### src/rtl/cnn_pkg.sv
// Shared CNN datapath constants: widths, map sizes, argmax index codes
// and the unpool row-phase state type.
package cnn_pkg;

  localparam int DATA_W  = 16;
  localparam int IN_DIM  = 14;
  localparam int OUT_DIM = 2 * IN_DIM;

  localparam logic [1:0] IDX_TL = 2'd0;
  localparam logic [1:0] IDX_TR = 2'd1;
  localparam logic [1:0] IDX_BL = 2'd2;
  localparam logic [1:0] IDX_BR = 2'd3;

  typedef enum logic {
    ST_TOP = 1'b0,
    ST_BOT = 1'b1
  } unpool_st_e;

endpackage

### src/rtl/unpool_rowbuf.sv
// One pooled row of {value, argmax idx}: a single write port and an
// asynchronous read port. Storage is never reset.
module unpool_rowbuf #(
  parameter int W     = 18,
  parameter int DEPTH = 14,
  parameter int AW    = 4
) (
  input  logic          clk,
  input  logic          we,
  input  logic [AW-1:0] waddr,
  input  logic [W-1:0]  wdata,
  input  logic [AW-1:0] raddr,
  output logic [W-1:0]  rdata
);

  logic [W-1:0] r_mem [DEPTH];

  always_ff @(posedge clk) begin
    if (we) r_mem[waddr] <= wdata;
  end

  assign rdata = r_mem[raddr];

endmodule

### src/rtl/maxunpool.sv
// 2x2 max-unpooling: each pooled element is placed at its argmax slot of
// a 2x2 window in a raster-order OUT_DIM x OUT_DIM output stream.
module maxunpool
  import cnn_pkg::*;
#(
  parameter int DATA_W = cnn_pkg::DATA_W,
  parameter int IN_DIM = cnn_pkg::IN_DIM
) (
  input  logic              clk,
  input  logic              rst,
  input  logic              in_valid,
  output logic              in_ready,
  input  logic [DATA_W-1:0] in_data,
  input  logic [1:0]        in_idx,
  output logic              out_valid,
  input  logic              out_ready,
  output logic [DATA_W-1:0] out_data,
  output logic              out_row_end,
  output logic              out_last
);

  localparam int OW = 2 * IN_DIM;
  localparam int CW = $clog2(OW);
  localparam int AW = CW - 1;
  localparam int BW = DATA_W + 2;

  unpool_st_e        r_st;
  unpool_st_e        w_st_nxt;
  logic [CW-1:0]     r_row;
  logic [CW-1:0]     r_col;
  logic              r_out_valid;
  logic [DATA_W-1:0] r_out_data;
  logic              r_row_end;
  logic              r_last;

  logic              w_slot;
  logic              w_need_in;
  logic              w_fire;
  logic              w_adv;
  logic              w_col_end;
  logic              w_frame_end;
  logic              w_hit;
  logic [BW-1:0]     w_rb_rd;
  logic [DATA_W-1:0] w_src_d;
  logic [1:0]        w_src_i;

  assign w_slot      = !r_out_valid || out_ready;
  assign w_need_in   = (r_st == ST_TOP) && !r_col[0];
  assign in_ready    = w_slot && w_need_in;
  assign w_fire      = in_valid && in_ready;
  // Without a fresh element at an even TOP column nothing is produced.
  assign w_adv       = w_slot && (!w_need_in || in_valid);
  assign w_col_end   = r_col == CW'(OW - 1);
  assign w_frame_end = w_col_end && (r_row == CW'(OW - 1));

  assign w_src_d = w_need_in ? in_data : w_rb_rd[BW-1:2];
  assign w_src_i = w_need_in ? in_idx  : w_rb_rd[1:0];
  assign w_hit   = w_src_i == {r_row[0], r_col[0]};

  unpool_rowbuf #(
    .W    (BW),
    .DEPTH(IN_DIM),
    .AW   (AW)
  ) u_rowbuf (
    .clk  (clk),
    .we   (w_fire),
    .waddr(r_col[CW-1:1]),
    .wdata({in_data, in_idx}),
    .raddr(r_col[CW-1:1]),
    .rdata(w_rb_rd)
  );

  always_comb begin
    w_st_nxt = r_st;
    if (w_adv && w_col_end) begin
      unique case (r_st)
        ST_TOP:  w_st_nxt = ST_BOT;
        ST_BOT:  w_st_nxt = ST_TOP;
        default: w_st_nxt = ST_TOP;
      endcase
    end
  end

  always_ff @(posedge clk or posedge rst) begin
    if (rst) r_st <= ST_TOP;
    else     r_st <= w_st_nxt;
  end

  always_ff @(posedge clk or posedge rst) begin
    if (rst) begin
      r_row <= '0;
      r_col <= '0;
    end else if (w_adv) begin
      if (w_col_end) begin
        r_col <= '0;
        r_row <= w_frame_end ? '0 : r_row + 1'b1;
      end else begin
        r_col <= r_col + 1'b1;
      end
    end
  end

  always_ff @(posedge clk or posedge rst) begin
    if (rst) begin
      r_out_valid <= 1'b0;
      r_out_data  <= '0;
      r_row_end   <= 1'b0;
      r_last      <= 1'b0;
    end else if (w_adv) begin
      r_out_valid <= 1'b1;
      r_out_data  <= w_hit ? w_src_d : '0;
      r_row_end   <= w_col_end;
      r_last      <= w_frame_end;
    end else if (w_slot) begin
      r_out_valid <= 1'b0;
    end
  end

  assign out_valid   = r_out_valid;
  assign out_data    = r_out_data;
  assign out_row_end = r_row_end;
  assign out_last    = r_last;

endmodule

### config.mk
export PLATFORM = asap7
export DESIGN_NAME = maxunpool
export DESIGN_NICKNAME = d
export VERILOG_FILES = /design/src/rtl/cnn_pkg.sv /design/src/rtl/unpool_rowbuf.sv /design/src/rtl/maxunpool.sv
export SDC_FILE = /design/constraint.sdc
export NUM_CORES = 1
export LEC_CHECK = 0
export BUFFER_PORTS_ARGS = -buffer_cell BUFx2_ASAP7_75t_R
export CAP_MARGIN = 20
export CORE_MARGIN = 1
export CORE_UTILIZATION = 60
export CORNER = WC
export DETAILED_ROUTE_END_ITERATION = 6
export PLACE_DENSITY = 0.79
export SLEW_MARGIN = 30
export SYNTH_ARGS = -nofsm -noshare
export SYNTH_HDL_FRONTEND = slang
export SYNTH_SLANG_ARGS = --single-unit
### constraint.sdc
# times in ps, capacitances in fF
create_clock -name clk -period 617 [get_ports clk]
set_input_delay 30.85 -clock clk [delete_from_list [all_inputs] [get_ports clk]]
set_output_delay 30.85 -clock clk [all_outputs]
set_load 1 [all_outputs]
Word-level counts from Yosys, hierarchy flattened

Memory sizes are Yosys's and may differ from the RTL's.
Index checks and enable logic that the tools add are counted.

Flip-flop bits (word level): 30
Bits in writable memories: 252
Input port bits: 22
Output and inout port bits: 20
Logic and storage cells: 37
Memories: 1

Memories:

| name           | words | bits a word | read ports | clocked after memory_dff | wr ports | RTL line            | source |
|---|---|---|---|---|---|---|---|
| u_rowbuf.r_mem | 14    | 18          | 1          | 0                        | 1        | unpool_rowbuf.sv:16 | `logic [W-1:0] r_mem [DEPTH];` |

$add $sub $neg: 2
Equal/unequal tests: 3
Mux-type cells: 10
Bitwise operators: 1
Reductions and logical operators: 13

Operators by type and width:

| cell                                                           | number |
|---|---|
| 16-bit 2-to-1 mux                                              | 2 |
| 5-bit by 1-bit adder with 5-bit output (second input constant) | 2 |
| 5-bit equality test (second input constant)                    | 2 |
| 5-bit 2-to-1 mux                                               | 2 |
| 1-bit logical AND                                              | 6 |
| 1-bit 2-to-1 mux                                               | 4 |
| 1-bit logical NOT                                              | 3 |
| 2-bit equality test                                            | 1 |
| 1-bit logical OR                                               | 2 |
| 2-bit 2-to-1 mux                                               | 1 |
| 1-bit one-hot mux with 2 select lines                          | 1 |
| 2-bit AND reduction                                            | 1 |
| 2-bit nonzero test                                             | 1 |
| 1-bit NOT                                                      | 1 |

Longest topological paths before layout

Gate-level depths: netlist of the first run.

Depth in word-level cells: 6
Gate-level depth with buffers: 10

Hierarchy

Synthesis of the first run repeated with hierarchy kept, for this count alone.

Cells, all modules: 1486
Area total of the unflattened synthesis: 196.291 µm²

By module, submodules not included:

| module        | times used | cells an instance | area an instance (µm²) | seq. area each (µm²) |
|---|---|---|---|---|
| unpool_rowbuf | 1          | 1301              | 171.257                | 73.483 |
| maxunpool     | 1          | 185               | 25.034                 | 11.372 |

Least setup slack after synthesis of the first run

OpenSTA, ideal clock, no wires.

Path type: reg2reg
From: register r_col[1]
To: register r_last, in the netlist out_last
Library setup time: 33.3 ps
Data arrival time: 493.8 ps
Data required time: 583.7 ps
Path slack: 89.9 ps
Stages on the path, launching flop included: 9
Clock period less this slack: 527.1 ps
Path through: DFFASRHQNx1 -> BUFx2 -> OR3x1 -> OR4x1 -> OR3x1 -> BUFx2 -> NOR2x1 -> AO32x1 -> BUFx2

Word-level cells in the longest chain between the ends: 2

RTL lines:

| what                   | RTL line         | source |
|---|---|---|
| start, declared        | maxunpool.sv:30  | `logic [CW-1:0] r_col;` |
| start signal, assigned | maxunpool.sv:98  | `r_col <= r_col + 1'b1;` |
| 5-bit equality test    | maxunpool.sv:53  | `assign w_col_end = r_col == CW'(OW - 1);` |
| 1-bit logical AND      | maxunpool.sv:54  | `assign w_frame_end = w_col_end && (r_row == CW'(OW - 1));` |
| end signal, assigned   | maxunpool.sv:113 | `r_last <= w_frame_end;` |
| end, declared          | maxunpool.sv:34  | `logic r_last;` |

Every way passes these cells.
A chain may end at the register's enable or synchronous reset.

Worst setup path after layout of the first run

From: register r_col[3]
To: register r_out_data[3], in the netlist out_data[3]

Word-level cells in the longest chain between the ends: 4

RTL lines:

| what                   | RTL line         | source |
|---|---|---|
| memory 14 x 18 bit (*) | n/a              |  |
| 2-bit 2-to-1 mux       | maxunpool.sv:57  | `assign w_src_i = w_need_in ? in_idx : w_rb_rd[1:0];` |
| 2-bit equality test    | maxunpool.sv:58  | `assign w_hit = w_src_i == {r_row[0], r_col[0]};` |
| 16-bit 2-to-1 mux (*)  | maxunpool.sv:111 | `r_out_data <= w_hit ? w_src_d : '0;` |
| end signal, assigned   | maxunpool.sv:111 |  |
| end, declared          | maxunpool.sv:32  | `logic [DATA_W-1:0] r_out_data;` |

Every way passes the cells marked *; elsewhere a longest branch is shown, timed or not.

==> flow_metrics.tcl, run 1 <==
set metrics [dict create \
    pwr-share-comb_pct 42.2 \
    power.density_nw_per_um2 10200 \
    r2r-end "out_data[3]" \
    cp.buffers_inverters 1 \
    finalSetupViolations 0 \
    synthArstFlopShare_pct 10.6 \
    nets 1592 \
    fin_util_pct 65.6 \
    cap_violations 0 \
    synth-seq-area-share_pct 44.2 \
    viasPerCell 7.85 \
    critPathTopFamily "simple AND/OR/NAND/NOR gates" \
    grt_pass1_vias 11859 \
    min_path_type "in2async" \
    crit_start "r_col[3]" \
    clk_latency_ps 140 \
    die_x_um 19.9 \
    dieArea_um2 396 \
    die_y_um 19.9 \
    dr.pass1.iters 5 \
    clk_pin_slew_ps 23 \
    ys_ff_latch 282 \
    fin_crit_sh_pct 97.6 \
    rsz0062_at_grt "no" \
    cts_buffer_depth 3 \
    drive_gt1_share_pct 26.6 \
    synth_common_cells "282 x AO21x1, 252 x DFFHQNx1, 221 x NOR2x1" \
    intPower_mw 1.40 \
    end_kind "flop" \
    synth_top_area_share_pct 38.3 \
    syn_to_final_growth_pct 6.90 \
    hold_violations 0 \
    cp_cell_sequence "NOR2x1, BUFx2, AO222x2, OR5x1, OA211x2, AO32x1" \
    post-route-drc-count 0 \
    wl_per_cell_um 2.45 \
    r2r_slack_ps 15 \
    fin_ws_ps 14.8 \
    grt_max_degree 58 \
    critPathLaunchType "flop" \
    wl_um 4220 \
    synthCells 1498 \
    vias 13538 \
    cpPeakStageDelay_ps 145 \
    antenna_cells 0 \
    post-place-ws_ps 35.3 \
    rows 65 \
    path_class "reg2reg" \
    cts_made_buffers 35 \
    clockRootBuffer "BUFx4" \
    clock-skew-final_ps 11.5 \
    yosys_warnings 1 \
    sw_frac_of_total_pct 32.9 \
    core_region_area_um2 313 \
    drtIter0Drc 371 \
    antenna_left 0 \
    clock_sinks 282 \
    fmax_ghz 1.66 \
    finalSetupTns_ps 0 \
    synth_area_leaders "DFFHQNx1 38%, AO21x1 13%, NOR2x1 10%, DFFASRHQNx1 5.9%, OA211x2 5.4%" \
    clock_power_share_pct 16.2 \
    yosysUniqueCellTypes 33 \
    path_depth 6 \
    synth_flop_cell "DFFHQNx1" \
    portBuffers 41 \
    p_leak_nw 2320 \
    required_ps 744 \
    switchingPower_uw 688 \
    cts_tree "done" \
    place.gp.congestion 0.579 \
    r2r_start "r_col[3]" \
    crit_slowest_cell "DFFASRHQNx1" \
    grt_overflow 0 \
    timing.critical_path.to "out_data[3]" \
    status "completed" \
    track_usage_pct 13.0 \
    pwr-share-seq_pct 41.7 \
    maxSlewHeadroom_pct 32.5 \
    syn_area_um2 192 \
    grt_pass1_wl_um 6420 \
    pin_count 42 \
    detailed_place_hpwl_um 2610 \
    post-synth-top-count-cell "AO21x1" \
    worstRegToRegCells 6 \
    arrival_ps 729 \
    htree_num_levels 2 \
    synth.largest_area_cell "DFFHQNx1" \
    ctsResizeCount 0 \
    min_period_ps 602 \
    avgSynthCellArea_um2 0.128 \
    start_util_pct 61.4 \
    irDropWorstVdd_mv 3.00 \
    slew_viol_final 0 \
    worst_pin_slew_ps 216 \
    path_max_fanout 11 \
]
cell families (layout without fill, tap and decap cells):
kind of cell | after synthesis | after routing | share of synthesized area (%)
xor gates and xnor gates | 3 | 3 | 0.251
buffers and inverters | 277 | 345 | 9.35
AOI/OAI and AO/OA | 492 | 492 | 25.8
DFF | 282 | 282 | 44.2
and+or+nand+nor | 443 | 443 | 20.4
other | 1 | 30 | 0.0228
power groups by stage:
| stage | Combinational (mW) | Sequential, mW | Clock (mW) |
|---|---|---|---|
| after global placement | 0.854 | 0.884 | 0 |
| final | 0.882 | 0.872 | 0.338 |
| after detailed placement | 0.862 | 0.885 | 0 |
| after CTS | 0.873 | 0.871 | 0.338 |
| after global routing | 0.920 | 0.881 | 0.353 |
| after floorplan | 0.813 | 0.866 | 0 |
timing repair:
item	CTS	global route
setup buffers	0	0
hold buffers	60	0
endpoints found under the hold margin	284	0
layout make-up:
class | instances | area [µm²]
Multi-Input combinational cell | 938 | 89.1
Clock inverter | 4 | 0.262
Inverter | 134 | 5.96
Tap cell | 130 | 3.79
Sequential cell | 282 | 84.9
Fill cell | 1574 | 107
Clock buffer | 58 | 8.14
Tie cell | 30 | 1.31
Timing Repair Buffer | 149 | 11.8
worst reg2reg max path, stage by stage (launching register included):
cell,delay [ps]
DFFASRHQNx1,145
NOR2x1,104
BUFx2,83
AO222x2,76
OR5x1,80
OA211x2,55
AO32x1,49
sequential cells by signal, summed over array words and instances (netlist names):
signal,flops
r_row,5
r_col,5
out_last,1
out_row_end,1
out_valid,1
u_rowbuf.r_mem,252
r_st,1
out_data,16
routing by layer:
metal | routed length, µm | vias to the layer above | GRT usage [%]
M7 | 0 | - | 0.0144
M6 | 0 | 0 | 0
M5 | 84 | 0 | 2.15
M4 | 675 | 82 | 3.36
M3 | 1980 | 1059 | 25.8
M2 | 1480 | 7270 | 32.1
M1 | - | 5127 | -
per-stage QoR:
step	power (mW)	hold slack, ps	cell area (µm²)	cells
after floorplan	1.68	43.6	193	1527
after detailed placement	1.75	82.4	192	1603
after global placement	1.74	81.5	192	1603
after CTS	2.08	1.60	205	1725
final	2.09	5.68	205	1725
after global routing	2.15	0.558	205	1725
worst min path at each step:
stage / start / end / slack (ps)
floorplan: in_data[8] / u_rowbuf.r_mem[1][10] / 44
global route: in_data[8] / u_rowbuf.r_mem[5][10] / 0.6
detailed placement: in_valid / out_valid / 82
global placement: in_valid / out_valid / 81
CTS: in_idx[0] / u_rowbuf.r_mem[10][0] / 2
finish: rst / out_data[2] / 6
cells in the final DEF (no fill, tap or decap), drive strengths merged, types with 2 or more instances in the layout:
| cell type | instances |
|---|---|
| TIEHI | 30 |
| AOI21 | 3 |
| OAI21 | 23 |
| OA21 | 54 |
| OR4 | 8 |
| OR5 | 11 |
| AO222 | 12 |
| AND3 | 46 |
| XNOR2 | 2 |
| OA211 | 89 |
| NAND2 | 100 |
| AO32 | 22 |
| AOI22 | 2 |
| AO221 | 3 |
| DFFHQN | 252 |
| NOR2 | 221 |
| AO21 | 282 |
| DFFASRHQN | 30 |
| AND2 | 22 |
| INV | 138 |
| OR3 | 6 |
| OR2 | 28 |
| BUF | 207 |
Power figures use the tool's default switching activity.
==> run 2, diff against run 1 <==
--- a/config.mk
+++ b/config.mk
@@ -7,7 +7,7 @@
 export LEC_CHECK = 0
 export BUFFER_PORTS_ARGS = -buffer_cell BUFx2_ASAP7_75t_R
 export CAP_MARGIN = 20
-export CORE_MARGIN = 1
+export CORE_MARGIN = 2
 export CORE_UTILIZATION = 60
 export CORNER = WC
 export DETAILED_ROUTE_END_ITERATION = 6
==> run 2 against run 1 <==
  * Sequential cell count did not move
  * Largest cell class unchanged
  * Final cell count rose by 0.46%
  * Non-clock buffer count rose by 9
  * Maximum frequency rose by 2.8%
  * Sequential power barely moved
  * Combinational power rose by 0.7%
  * Worst setup slack improved by 16 ps
  * Critical endpoint is now out_data[6]
==> flow_metrics.tcl, run 2 (synthesis gave the netlist of run 1 again) <==
set metrics [dict create \
    status "completed" \
    pwr-share-seq_pct 41.6 \
    path_max_fanout 13 \
    clock_sinks 282 \
    wl_per_cell_um 2.49 \
    viasPerCell 7.87 \
    rsz0062_at_grt "no" \
    track_usage_pct 10.5 \
    die_y_um 21.9 \
    cap_violations 0 \
    post-route-drc-count 0 \
    min_period_ps 586 \
    pwr-share-comb_pct 42.4 \
    multiInputGateArea_um2 89.1 \
    die_x_um 21.9 \
    route.m3.wl_um 2000 \
    switchingPower_uw 688 \
    vias 13647 \
    final_common_cell "AO21x1" \
    worst_pin_slew_ps 218 \
    clock-skew-final_ps 11.4 \
    clock_power_share_pct 16.0 \
    regMostFlops "u_rowbuf.r_mem" \
    grt_pass1_wl_um 6500 \
    clockRootBuffer "BUFx4" \
    rows 65 \
    cts_made_buffers 35 \
    arrival_ps 706 \
    dieArea_um2 479 \
    required_ps 738 \
    slew_viol_final 0 \
    irDropWorstVdd_mv 2.86 \
    drtIter0Drc 342 \
    regArea_um2 84.9 \
    antenna_cells 0 \
    fin_crit_sh_pct 94.9 \
    nets 1601 \
    clk_pin_slew_ps 23 \
    path_class "reg2reg" \
    mostFrequentLayoutCells "282 x AO21x1, 252 x DFFHQNx1, 221 x NOR2x1" \
    detailed_place_hpwl_um 2740 \
    finalSetupTns_ps 0 \
    clk_latency_ps 137 \
    cts_buffer_depth 3 \
    critPathLaunchType "flop" \
    fin_ws_ps 31.3 \
    grt_pass1_vias 11977 \
    cts_tree "done" \
    p_leak_nw 2350 \
    end_kind "flop" \
    syn_to_final_growth_pct 7.41 \
    drt-m2-wl_um 1540 \
    core_region_area_um2 313 \
    antenna_left 0 \
    largest_reg_flops 252 \
    m4_length_um 674 \
    sw_frac_of_total_pct 32.9 \
    min_path_type "in2reg" \
    hold_violations 0 \
    power.density_nw_per_um2 10200 \
    start_util_pct 61.4 \
    fmax_ghz 1.71 \
    drive_gt1_share_pct 27.1 \
    pin_count 42 \
    grt_max_degree 53 \
    intPower_mw 1.40 \
    ctsResizeCount 0 \
    finalSetupViolations 0 \
    wl_um 4310 \
    post-place-ws_ps 49.6 \
    fillCellCount 1520 \
    place.gp.congestion 0.577 \
    grt_overflow 0 \
    portBuffers 41 \
    dr.pass1.iters 4 \
    htree_num_levels 2 \
    maxSlewHeadroom_pct 32.0 \
]
==> run 2: repair_timing <==
action	CTS	global route
hold buffers	60	1
setup buffers	0	0
endpoints found under the hold margin	284	30
==> run 2: worst max-delay path, cell delays in order (launching register included) <==
cell         delay [ps]
DFFASRHQNx1         145
NOR2x1               92
BUFx2                81
AO222x2              73
OR5x1                75
OA211x2              50
AO32x1               49
==> run 2: worst paths after layout <==
| kind | startpoint | to | slack (ps) | depth (start not counted) |
|---|---|---|---|---|
| worst min-delay path | in_idx[0] | u_rowbuf.r_mem[10][0] | 8 | 5 |
| max in group asynchronous | rst | out_data[2] | 556 | 5 |
| worst max-delay path | r_col[4] | out_data[6] | 31 | 6 |
| worst min register to register | out_row_end | out_row_end | 85 | 1 |
| min in group asynchronous | rst | r_row[4] | 17 | 5 |
| worst max register to register | r_col[4] | out_data[6] | 31 | 6 |
==> run 2: per-stage QoR <==
stage               instance area (µm²)  total power [mW]  cells  hold WS [ps]  util, %
finish                              206              2.09   1733          7.95     65.9
floorplan                           193              1.68   1527          43.6        -
global placement                    193              1.74   1609          83.3     61.8
detailed placement                  193              1.75   1609          84.1     61.8
CTS                                 206              2.08   1730          3.13     65.8
global route                        206              2.15   1733          1.26     65.9
==> run 2: area by class of cell <==
class,instances,area share [%]
sequential,282,41.1
clock inverter,1,0.0354
tap,130,1.84
clock buffer,60,3.97
tie,30,0.636
multi-input combinational,938,43.2
timing repair buffer,158,6.25
inverter,134,2.90
==> run 2: routing by layer <==
metal | share of wire, % | track usage (%) | up-vias
M3 | 46 | 20.7 | 1125
M1 | - | - | 5144
M5 | 2.1 | 1.67 | 2
M4 | 16 | 2.85 | 116
M6 | 0 | 0 | 0
M2 | 36 | 25.7 | 7260
M7 | 0 | 0 | -
==> run 2: power by group through the flow <==
stage,sequential (mW),clock (mW),combinational [mW]
2_1_floorplan,0.866,0,0.813
3_3_place_gp,0.884,0,0.860
3_5_place_dp,0.885,0,0.868
4_1_cts,0.871,0.333,0.877
5_1_grt,0.882,0.347,0.923
6_report,0.872,0.334,0.888
